## config.mk

```make
export PLATFORM = asap7
export DESIGN_NAME = bin_to_bcd_seq
export DESIGN_NICKNAME = d
export VERILOG_FILES = /design/src/rtl/bin_to_bcd_pkg.sv /design/src/rtl/bcd_digit_adj.sv /design/src/rtl/bin_to_bcd_seq.sv
export SDC_FILE = /design/constraint.sdc
export NUM_CORES = 1
export LEC_CHECK = 0
export BUFFER_PORTS_ARGS = -buffer_cell BUFx4_ASAP7_75t_R
export CORE_MARGIN = 1
export CORE_UTILIZATION = 40
export CORNER = BC
export DETAILED_ROUTE_END_ITERATION = 16
export PLACE_DENSITY = 0.64
export SETUP_SLACK_MARGIN = 10.0
export SLEW_MARGIN = 20
export SYNTH_ARGS = -nofsm -noshare
export SYNTH_HDL_FRONTEND = slang
export SYNTH_HIERARCHICAL = 1
export SYNTH_MINIMUM_KEEP_SIZE = 0
export SYNTH_SLANG_ARGS = --single-unit
```

## constraint.sdc

```tcl
# times in ps, capacitances in fF
create_clock -name clk -period 325 [get_ports clk]
set_input_delay 16.25 -clock clk [delete_from_list [all_inputs] [get_ports clk]]
set_output_delay 16.25 -clock clk [all_outputs]
set_load 1 [all_outputs]
```

## src/rtl/bin_to_bcd_pkg.sv

```systemverilog
// Shared types and constants for the sequential binary-to-BCD converter.
package bin_to_bcd_pkg;
  localparam int         DIGIT_W     = 4;
  localparam logic [3:0] ADD3_THRESH = 4'd5;

  typedef enum logic [1:0] {
    IDLE  = 2'd0,
    SHIFT = 2'd1,
    DONE  = 2'd2
  } state_t;
endpackage

```

## src/rtl/bcd_digit_adj.sv

```systemverilog
// Double-dabble digit correction: add 3 to a BCD digit that is 5 or more.
// Purely combinational, no handshake.
module bcd_digit_adj
  import bin_to_bcd_pkg::*;
(
  input  logic [DIGIT_W-1:0] din,
  output logic [DIGIT_W-1:0] dout
);
  assign dout = (din >= ADD3_THRESH) ? din + 4'd3 : din;
endmodule

```

## src/rtl/bin_to_bcd_seq.sv

```systemverilog
// Iterative double-dabble binary-to-BCD converter, one input bit per clock; leading-zero blanking under BIN_TO_BCD_BLANK_EN.
// Latency: done in the cycle BIN_W edges after the accepting edge; start is ignored (not queued) while busy.
module bin_to_bcd_seq
  import bin_to_bcd_pkg::*;
#(
  parameter int BIN_W  = 32,
  parameter int DIGITS = 10
) (
  input  logic                      clk,
  input  logic                      reset,
  input  logic                      start,
  input  logic [BIN_W-1:0]          bin_in,
  output logic                      ready,
  output logic                      busy,
  output logic                      done,
  output logic [DIGIT_W*DIGITS-1:0] bcd_out,
  output logic                      overflow,
  output logic [DIGITS-1:0]         blank
);
  localparam int               BCD_W    = DIGIT_W * DIGITS;
  localparam int               CNT_W    = $clog2(BIN_W + 1);
  localparam logic [CNT_W-1:0] CNT_LOAD = CNT_W'(BIN_W);

  state_t             state, state_nxt;
  logic [BIN_W-1:0]   bin_sr;
  logic [BCD_W-1:0]   bcd_w, bcd_adj, bcd_shf;
  logic [CNT_W-1:0]   cnt;
  logic               ovf_w, ovf_shf;
  logic               accept, last_shift;

  for (genvar k = 0; k < DIGITS; k++) begin : g_adj
    bcd_digit_adj u_adj (
      .din  (bcd_w[k*DIGIT_W +: DIGIT_W]),
      .dout (bcd_adj[k*DIGIT_W +: DIGIT_W])
    );
  end

  // The bit pushed out of the top digit is the part of the value >= 10^DIGITS.
  assign bcd_shf    = {bcd_adj[BCD_W-2:0], bin_sr[BIN_W-1]};
  assign ovf_shf    = ovf_w | bcd_adj[BCD_W-1];
  assign accept     = start & ((state == IDLE) | (state == DONE));
  assign last_shift = (state == SHIFT) && (cnt == CNT_W'(1));

  always_ff @(posedge clk) begin
    if (reset) state <= IDLE;
    else       state <= state_nxt;
  end

  always_comb begin
    state_nxt = state;
    case (state)
      IDLE:    if (start) state_nxt = SHIFT;
      SHIFT:   if (cnt == CNT_W'(1)) state_nxt = DONE;
      DONE:    state_nxt = start ? SHIFT : IDLE;
      default: state_nxt = IDLE;
    endcase
  end

  always_comb begin
    ready = (state == IDLE) || (state == DONE);
    busy  = (state == SHIFT);
    done  = (state == DONE);
  end

  always_ff @(posedge clk) begin
    if (reset) begin
      bin_sr   <= '0;
      bcd_w    <= '0;
      ovf_w    <= 1'b0;
      cnt      <= '0;
      bcd_out  <= '0;
      overflow <= 1'b0;
    end else begin
      if (accept) begin
        bin_sr <= bin_in;
        bcd_w  <= '0;
        ovf_w  <= 1'b0;
        cnt    <= CNT_LOAD;
      end else if (state == SHIFT) begin
        bin_sr <= {bin_sr[BIN_W-2:0], 1'b0};
        bcd_w  <= bcd_shf;
        ovf_w  <= ovf_shf;
        cnt    <= cnt - CNT_W'(1);
      end
      if (last_shift) begin
        bcd_out  <= bcd_shf;
        overflow <= ovf_shf;
      end
    end
  end

`ifdef BIN_TO_BCD_BLANK_EN
  logic [DIGITS-1:0] blank_nxt;
  logic              hi_zero;

  // Units digit is never blanked so zero still shows a single "0".
  always_comb begin
    blank_nxt = '0;
    hi_zero   = 1'b1;
    for (int k = DIGITS - 1; k >= 1; k--) begin
      hi_zero      = hi_zero & (bcd_shf[k*DIGIT_W +: DIGIT_W] == 4'd0);
      blank_nxt[k] = hi_zero;
    end
    if (ovf_shf) blank_nxt = '0;
  end

  always_ff @(posedge clk) begin
    if (reset)           blank <= '0;
    else if (last_shift) blank <= blank_nxt;
  end
`else
  assign blank = '0;
`endif
endmodule

```

### Word-level counts from Yosys, hierarchy flattened

Cells that the tools add are included.

| storage, ports and cells | value |
|---|---|
| word-level logic and storage cells | 61 |
| register bits | 122 |

| cells by class | value |
|---|---|
| reductions and logical operators | 6 |
| equality and inequality tests | 5 |
| multiplexer cells | 18 |
| $lt $le $gt $ge | 10 |
| $add $sub $neg | 11 |
| bitwise operators | 3 |

Operator list:

| kind | number |
|---|---|
| 32-bit 2-to-1 mux | 2 |
| 4-bit by 2-bit adder with 4-bit output, second input constant | 10 |
| 4-bit by 3-bit >= comparator with 1-bit output, second input constant | 10 |
| 4-bit 2-to-1 mux | 10 |
| 6-bit 2-to-1 mux | 2 |
| 6-bit by 1-bit == test with 1-bit output, second input constant | 1 |
| 2-bit case mux with 3 select lines | 1 |
| 6-bit by 1-bit subtractor with 6-bit output, second input constant | 1 |
| 2-bit 2-to-1 mux | 2 |
| 2-bit by 1-bit == test with 1-bit output, second input constant | 1 |
| 2-bit == test, second input constant | 1 |
| 2-bit logical NOT | 1 |
| 2-bit by 1-bit != test with 1-bit output, second input constant | 1 |
| 2-bit != test, second input constant | 1 |
| 1-bit bitwise OR | 2 |
| 2-bit AND reduction | 1 |
| 2-bit nonzero test | 1 |
| 2-bit OR reduction | 1 |
| 1-bit bitwise AND | 1 |
| 1-bit logical AND | 1 |
| 1-bit logical OR | 1 |
| 1-bit 2-to-1 mux | 1 |

### Depth between registers and ports, before layout

Gate-level depths: netlist of run 1.

| logic depth | value |
|---|---|
| depth in word-level cells | 4 |
| gate-level depth with buffers | 8 |
| mapped depth without buffers | 7 |

### Hierarchy

Netlist of run 1, hierarchy kept.

Modules (own cells, without submodules):

| module | times used | area each (µm²) | cells each |
|---|---|---|---|
| bin_to_bcd_seq | 1 | 75.160 | 565 |
| bcd_digit_adj | 10 | 1.283 | 13 |

### Worst setup path after synthesis of run 1

No wires, ideal clock.

| timing | value |
|---|---|
| path type | register to register |
| start | register cnt[1] |
| end | register bcd_out[10] |
| buffers on the path | 1 |
| library setup time | 15.2 ps |
| cell stages (with the launch flop) | 6 |
| required time | 309.8 ps |
| arrival | 166.0 ps |
| slack | 143.8 ps |
| path through | DFFHQNx1 -> AND4x2 -> AND5x2 -> BUFx6f -> OR2x2 -> OA211x2 |

| between the ends | value |
|---|---|
| word-level cells in the longest chain between the ends | 2 |

Ends and longest elaborated chain:

| element | RTL line | RTL |
|---|---|---|
| from (decl) | bin_to_bcd_seq.sv:27 | `logic [CNT_W-1:0] cnt;` |
| from (signal assigned) | bin_to_bcd_seq.sv:83 | `cnt <= cnt - CNT_W'(1);` |
| 6-bit by 1-bit == test with 1-bit output | bin_to_bcd_seq.sv:42 | `assign last_shift = (state == SHIFT) && (cnt == CNT_W'(1));` |
| 1-bit logical AND | bin_to_bcd_seq.sv:42 |  |
| to (signal assigned) | bin_to_bcd_seq.sv:86 | `bcd_out <= bcd_shf;` |
| to (decl) | bin_to_bcd_seq.sv:16 | `output logic [DIGIT_W*DIGITS-1:0] bcd_out,` |

No other way between the ends.
A chain may end at the register's enable or synchronous reset.

### Worst setup path after layout of run 1

| timing | value |
|---|---|
| start | register state[1] |
| end | output busy |

| between the ends | value |
|---|---|
| word-level cells in the longest chain between the ends | 1 |

Ends and longest elaborated chain:

| element | RTL line | RTL |
|---|---|---|
| from (decl) | bin_to_bcd_seq.sv:24 | `state_t state, state_nxt;` |
| from (signal assigned) | bin_to_bcd_seq.sv:46 | `else state <= state_nxt;` |
| 2-bit by 1-bit == test with 1-bit output | bin_to_bcd_seq.sv:61 | `busy = (state == SHIFT);` |
| to (decl) | bin_to_bcd_seq.sv:14 | `output logic busy,` |

No other way between the ends.

==> results of run 1 <==
## what timing repair did
item,CTS,global route
setup endpoints to repair,0,0
hold buffers,75,0
endpoints found under the hold margin,34,0
resized for setup,0,0
## synth_stat cells (all sizes together)
| master | number | area (um2) |
|---|---|---|
| OAI21 | 11 | 1.28 |
| OR4 | 2 | 0.204 |
| AND5 | 2 | 0.408 |
| AO21 | 21 | 1.98 |
| AOI21 | 35 | 4.08 |
| OA21 | 24 | 2.45 |
| BUF | 56 | 4.51 |
| OR3 | 39 | 3.41 |
| OR2 | 39 | 3.47 |
| NOR2 | 33 | 2.95 |
| OA211 | 100 | 11.7 |
| AND3 | 20 | 1.75 |
| NAND2 | 5 | 0.437 |
| XNOR2 | 3 | 0.481 |
| INV | 132 | 5.95 |
| TIELO | 1 | 0.0437 |
| AO221 | 23 | 3.35 |
| DFFHQN | 122 | 35.6 |
| AOI211 | 9 | 1.57 |
| AND4 | 2 | 0.233 |
| AND2 | 6 | 0.583 |
| XOR2 | 10 | 1.60 |
## logic make-up after synthesis
kind of cell | synth area share
compound gates | 0.300
buf+inv | 0.119
simple gates | 0.153
flops | 0.404
xor+xnor | 0.0237
other cells | 0.000497
## area by class of cell
type                    instances  share of cell area
clock buffers                  28              0.0485
clock inverters                 3             0.00206
inverters                     132              0.0559
multi-input cells             384               0.394
flip-flops and latches        122               0.334
well taps                     108              0.0296
tie cells                      10             0.00411
repair buffers                159               0.131
## power groups by stage
stage	clock network [uW]	registers, uW	logic (uW)
after floorplan	0	654	219
after global placement	0	656	248
after detailed placement	0	656	251
after CTS	671	641	272
after global routing	691	642	286
final	667	640	272
## layout by cell type, fill, tap and decap left out, types with 2 or more instances in the layout
cell type             count
DFFHQNx1_ASAP7_75t_R    122
INVx1_ASAP7_75t_R       120
OA211x2_ASAP7_75t_R     100
BUFx4_ASAP7_75t_R        79
BUFx2_ASAP7_75t_R        76
OR3x1_ASAP7_75t_R        39
OR2x2_ASAP7_75t_R        37
AOI21x1_ASAP7_75t_R      35
NOR2x1_ASAP7_75t_R       32
OA21x2_ASAP7_75t_R       24
AO221x1_ASAP7_75t_R      23
AND3x1_ASAP7_75t_R       20
BUFx10_ASAP7_75t_R       16
INVx2_ASAP7_75t_R        12
AO21x1_ASAP7_75t_R       11
OAI21x1_ASAP7_75t_R      11
TIELOx1_ASAP7_75t_R      10
AO21x2_ASAP7_75t_R       10
XOR2x2_ASAP7_75t_R       10
AOI211x1_ASAP7_75t_R      9
BUFx4f_ASAP7_75t_R        7
BUFx3_ASAP7_75t_R         6
NAND2x1_ASAP7_75t_R       5
AND2x2_ASAP7_75t_R        5
XNOR2x2_ASAP7_75t_R       3
INVx3_ASAP7_75t_R         3
AND4x2_ASAP7_75t_R        2
OR4x1_ASAP7_75t_R         2
OR2x4_ASAP7_75t_R         2
BUFx12_ASAP7_75t_R        2
## worst paths after layout
check / startpoint / to / slack (ps)
max: state[1] / busy / 34
min: start / bin_sr[20] / 7
max reg2reg: state[1] / bin_sr[23] / 52
min reg2reg: bin_sr[26] / bin_sr[26] / 36
## state kept, by name (all words and copies together) (netlist names)
name / flops
state: 2
bin_sr: 32
ovf_w: 1
bcd_w: 40
cnt: 6
overflow: 1
bcd_out: 40
## critical path: cells and delay by family (launching register included)
family | cells | cell delay, ps
simple gates | 1 | 43
flops | 1 | 67
buf+inv | 2 | 99
## routing by layer
| layer | part of all wire | track usage |
|---|---|---|
| M2 | 0.40 | 0.165 |
| M3 | 0.50 | 0.150 |
| M5 | 0.020 | 0.0172 |
| M7 | 0 | 0 |
| M4 | 0.080 | 0.0276 |
| M6 | 0 | 0 |
## through the flow
step | hold slack, ps | power (uW) | utilization
after floorplan | 21.4 | 873 | -
after global placement | 35.5 | 904 | 0.443
after detailed placement | 35.8 | 908 | 0.443
after CTS | 4.97 | 1580 | 0.493
after global routing | 4.53 | 1620 | 0.493
final | 6.63 | 1580 | 0.493
==> impl_metrics.py, run 1 <==
metrics = {
    "cells_and_area": {
        "footprint_of_the_multi_input_gates_um2": 41.9,
        "design_area_um2": 106,
        "seqCellArea_um2": 35.6,
        "post_route_cells_drive_above_1_share": 0.475,
        "instances_no_fill": 946,
        "antenna_cells_inserted": 0,
        "nNetsFinal": 861,
        "filler_cell_count": 1029,
        "areaGrowthSynthToFinish_pct": 20.9,
    },
    "grt": {
        "grtUsageTotal": 0.0740,
        "grt_first_pass_wirelength_um": 2790,
        "grt_start_max_net_pins": 51,
        "vias_in_the_first_global_route": 6096,
        "grt_overflow": 0,
    },
    "sta": {
        "fin_skew_ps": 3.56,
        "setup_viol": 0,
        "slew_headroom": 0.426,
        "final.period_utilization": 0.897,
        "final.setup.tns_ps": 0,
        "finalHoldViolations": 0,
        "measured_slew_at_the_worst_slew_check_pin_ps": 184,
        "report.final.slew_viol_count": 0,
        "fin_crit_ps": 291,
        "rsz_0062_raised_after_global_routing": "false",
        "final_critical_path_setup_slack_ps": 33.5,
        "fmax_ghz": 3.43,
    },
    "critical_path": {
        "critPathMaxFanout": 47,
        "worstSetupPathType": "reg2out",
        "crit_path_end_kind": "output pin",
        "max_incr_delay_on_cp_ps": 67,
        "timing.critical_path.slowest_stage_cell": "DFFHQNx1_ASAP7_75t_R",
        "cp_cell_sequence": "NAND2x1, INVx2, BUFx4",
        "critPathRequiredTime_ps": 309,
        "reg2reg_depth": 4,
        "critical_path.startpoint_type": "flop",
        "timing.critical_path.arrival_ps": 275,
    },
    "synth": {
        "postSynthRegisterBits": 122,
        "netlist_instances": 695,
        "syn_area_um2": 88.0,
        "postSynthAreaPerCell_um2": 0.127,
        "synthDistinctLibCells": 30,
        "ys_warn_count": 42,
        "yosysSeqAreaShare": 0.404,
    },
    "power_and_ir_drop": {
        "leakagePower_uw": 0.0719,
        "switching_share": 0.246,
        "power_frac_comb": 0.172,
        "worst_supply_voltage_drop_on_vdd_uv": 3930,
        "register_share_of_total_power": 0.405,
        "power.net_switching_uw": 389,
        "pwr_density_cell_mw_per_mm2": 14800,
        "power.share.clock": 0.422,
        "internal_power_uw": 1190,
    },
    "floorplan": {
        "die_w_um": 16.8,
        "initial_utilization": 0.408,
        "num_io_pins": 89,
        "fp.coreArea_um2": 216,
        "die_y_um": 16.8,
        "number_of_core_rows": 54,
        "die-area_um2": 283,
    },
    "clock_network": {
        "cts.path.max_buffers": 2,
        "worstSkewPairLatency_ps": 62,
        "numCtsBuffers": 17,
        "clock_sinks": 122,
        "cts.root.buffer_cell": "BUFx4_ASAP7_75t_R",
        "cts.repair_timing.setup_buffer_count": 0,
        "cts_htree_levels": 4,
        "clk_pin_slew_ps": 11,
        "cts_tree": "built",
    },
    "routing": {
        "route.vias.total": 6402,
        "drcViolationCount": 0,
        "route.detailed.wl_per_inst_um": 1.77,
        "drt_pre_antenna_iters": 6,
        "drtIter0Drc": 196,
        "route.m4.wl_um": 134,
        "final_antenna_net_count": 0,
        "m2Wirelength_um": 675,
        "route.m3.wl_um": 834,
        "drt-vias-per-instance": 6.77,
        "totalWireLength_um": 1680,
    },
    "flow_run": {
        "max_cap_violations": 0,
    },
    "worst_hold_path": {
        "min_path_type": "in2reg",
        "hold-path-cell-count": 4,
    },
    "status": {
        "run_status": "finished, final reports clean",
    },
    "placement": {
        "gpl_wtd_cong": 0.546,
        "place_ws_ps": 60.9,
        "numPlacedInstances": 840,
        "numPortBuffers": 78,
        "placement.cell_area_um2": 95.5,
        "dp.final_hpwl_um": 1090,
    },
}
Note: power is estimated with default switching activity, not from simulation.
==> run 2, diff against run 1 <==
--- a/config.mk
+++ b/config.mk
@@ -11,8 +11,8 @@
 export CORNER = BC
 export DETAILED_ROUTE_END_ITERATION = 16
 export PLACE_DENSITY = 0.64
+export REMOVE_ABC_BUFFERS = 1
 export SETUP_SLACK_MARGIN = 10.0
-export SLEW_MARGIN = 20
 export SYNTH_ARGS = -nofsm -noshare
 export SYNTH_HDL_FRONTEND = slang
 export SYNTH_HIERARCHICAL = 1
==> run 2 against run 1 <==
  * Clock skew shrank 0.19 ps
  * Final cell count grew 0.11%
  * Maximum frequency shrank 1.3%
  * Sequential cell count is the same
  * Wire length shrank 0.48%
  * Die area is the same
  * Clock power grew 21%
  * Worst hold slack lost 0.78 ps
  * Critical path depth is the same
  * First-iteration DRC count grew 4.6%
  * Largest power group unchanged
  * Highest routed layer unchanged
==> impl_metrics.py, run 2 (same netlist as run 1, synthesis figures left out) <==
metrics = {
    "cells_and_area": {
        "filler_cell_count": 1076,
        "fin_util": 0.499,
        "antenna_cells_inserted": 0,
        "largestRegisters": "bcd_out (40), bcd_w (40), bin_sr (32)",
        "post_route_cells_drive_above_1_share": 0.476,
        "mostFrequentLayoutCells": "122 x DFFHQNx1_ASAP7_75t_R, 120 x INVx1_ASAP7_75t_R, 100 x OA211x2_ASAP7_75t_R, 79 x BUFx4_ASAP7_75t_R, 77 x BUFx2_ASAP7_75t_R",
        "nNetsFinal": 861,
        "areaGrowthSynthToFinish_pct": 22.3,
        "instances_no_fill": 947,
        "layout_commonest_cell": "DFFHQNx1_ASAP7_75t_R",
        "design_area_um2": 108,
    },
    "worst_hold_path": {
        "hold-path-cell-count": 4,
        "hold_path.startpoint": "reset",
        "min_path_type": "in2reg",
    },
    "sta": {
        "fin_crit_ps": 295,
        "report.final.slew_viol_count": 0,
        "final.period_utilization": 0.909,
        "finalHoldViolations": 0,
        "fin_skew_ps": 3.37,
        "slew_headroom": 0.397,
        "setup_viol": 0,
        "hold_slack_ps": 5.85,
        "rsz_0062_raised_after_global_routing": "false",
        "fmax_ghz": 3.39,
        "final.setup.tns_ps": 0,
        "measured_slew_at_the_worst_slew_check_pin_ps": 193,
    },
    "critical_path": {
        "crit_path_end_kind": "flop",
        "worstSetupPathType": "reg2reg",
        "crit_path_start": "state[0]",
        "rr_startpoint": "state[0]",
        "timing.critical_path.arrival_ps": 352,
        "critPathRequiredTime_ps": 382,
        "timing.critical_path.slowest_stage_cell": "NOR2x1_ASAP7_75t_R",
        "critPathMaxFanout": 46,
        "max_incr_delay_on_cp_ps": 92,
        "reg2reg_depth": 3,
        "cp_cell_sequence": "AND2x4, NOR2x1, OA211x2",
        "critical_path.startpoint_type": "flop",
    },
    "floorplan": {
        "die_w_um": 16.8,
        "die-area_um2": 283,
        "number_of_core_rows": 54,
        "die_y_um": 16.8,
        "num_io_pins": 89,
        "fp.coreArea_um2": 216,
        "initial_utilization": 0.408,
    },
    "routing": {
        "drcViolationCount": 0,
        "route.vias.total": 6348,
        "final_antenna_net_count": 0,
        "drt-vias-per-instance": 6.70,
        "drt_pre_antenna_iters": 4,
        "drtIter0Drc": 205,
        "totalWireLength_um": 1670,
        "route.detailed.wl_per_inst_um": 1.76,
    },
    "placement": {
        "numPlacedInstances": 840,
        "numPortBuffers": 78,
        "placement.cell_area_um2": 95.5,
        "gpl_wtd_cong": 0.544,
        "dp.final_hpwl_um": 1060,
    },
    "power_and_ir_drop": {
        "worst_supply_voltage_drop_on_vdd_uv": 4900,
        "leakagePower_uw": 0.0733,
        "pwr_density_cell_mw_per_mm2": 16000,
    },
    "clock_network": {
        "cts_htree_levels": 4,
        "post_cts_resized": 0,
        "cts_tree": "built",
        "cts.repair_timing.setup_buffer_count": 0,
        "numCtsBuffers": 17,
        "cts.root.buffer_cell": "BUFx4_ASAP7_75t_R",
        "holdBufCountCts": 75,
        "clock_sinks": 122,
        "cts.path.max_buffers": 2,
        "clk_pin_slew_ps": 11,
        "worstSkewPairLatency_ps": 61,
    },
    "grt": {
        "vias_in_the_first_global_route": 6100,
        "grt_first_pass_wirelength_um": 2750,
        "grtUsageTotal": 0.0728,
        "grt_overflow": 0,
        "grt_start_max_net_pins": 47,
        "global_route.usage.m2": 0.159,
        "m4_usage": 0.0262,
        "use_m3": 0.149,
        "grt_most_used_layer": "M2",
    },
    "flow_run": {
        "max_cap_violations": 0,
    },
    "status": {
        "run_status": "finished, final reports clean",
    },
}
## run 2: cell types whose count changed in the layout (fill, tap and decap cells not counted)
cell	delta
BUFx24_ASAP7_75t_R	+3
INVx5_ASAP7_75t_R	+1
BUFx12_ASAP7_75t_R	+2
BUFx2_ASAP7_75t_R	+1
BUFx4f_ASAP7_75t_R	-6
## run 2: through the flow
stage	power [uW]	setup slack, ps
6_report	1720	29.7
5_1_grt	1750	23.5
4_1_cts	1720	45.8
3_5_place_dp	907	42.8
3_3_place_gp	904	44.4
2_1_floorplan	858	-63.8
## run 2: worst max-delay path: cells and delay by family, from the launching register on
family / cells / cell delay (ps)
AND/OR/NAND/NOR: 2 / 126
flip-flops: 1 / 71
AO/OA/AOI/OAI: 1 / 65
## run 2: area by class of cell
type	count	area, um2	area share
Inverter	132	5.95	0.0553
Sequential cell	122	35.6	0.331
Clock inverter	4	0.321	0.00298
Tap cell	108	3.15	0.0293
Timing Repair Buffer	159	14.0	0.130
Clock buffer	28	6.31	0.0587
Tie cell	10	0.437	0.00406
Multi-Input combinational cell	384	41.9	0.390
## run 2: worst paths after layout
check             slack [ps]          to
setup / recovery          30   bcd_w[21]
setup reg to reg          30   bcd_w[21]
hold / removal             6    state[1]
hold reg to reg           36  bin_sr[22]
## run 2: report_power, final
group	internal (uW)	total, uW	switching [uW]
combinational	138	271	133
sequential	620	641	21.2
clock	557	806	248
## run 2: layer usage
| metal | vias up | routed length (um) |
|---|---|---|
| M4 | 51 | 125 |
| M1 | 2610 | - |
| M3 | 283 | 829 |
| M5 | 0 | 43 |
| M2 | 3404 | 670 |
| M7 | - | 0 |
| M6 | 0 | 0 |
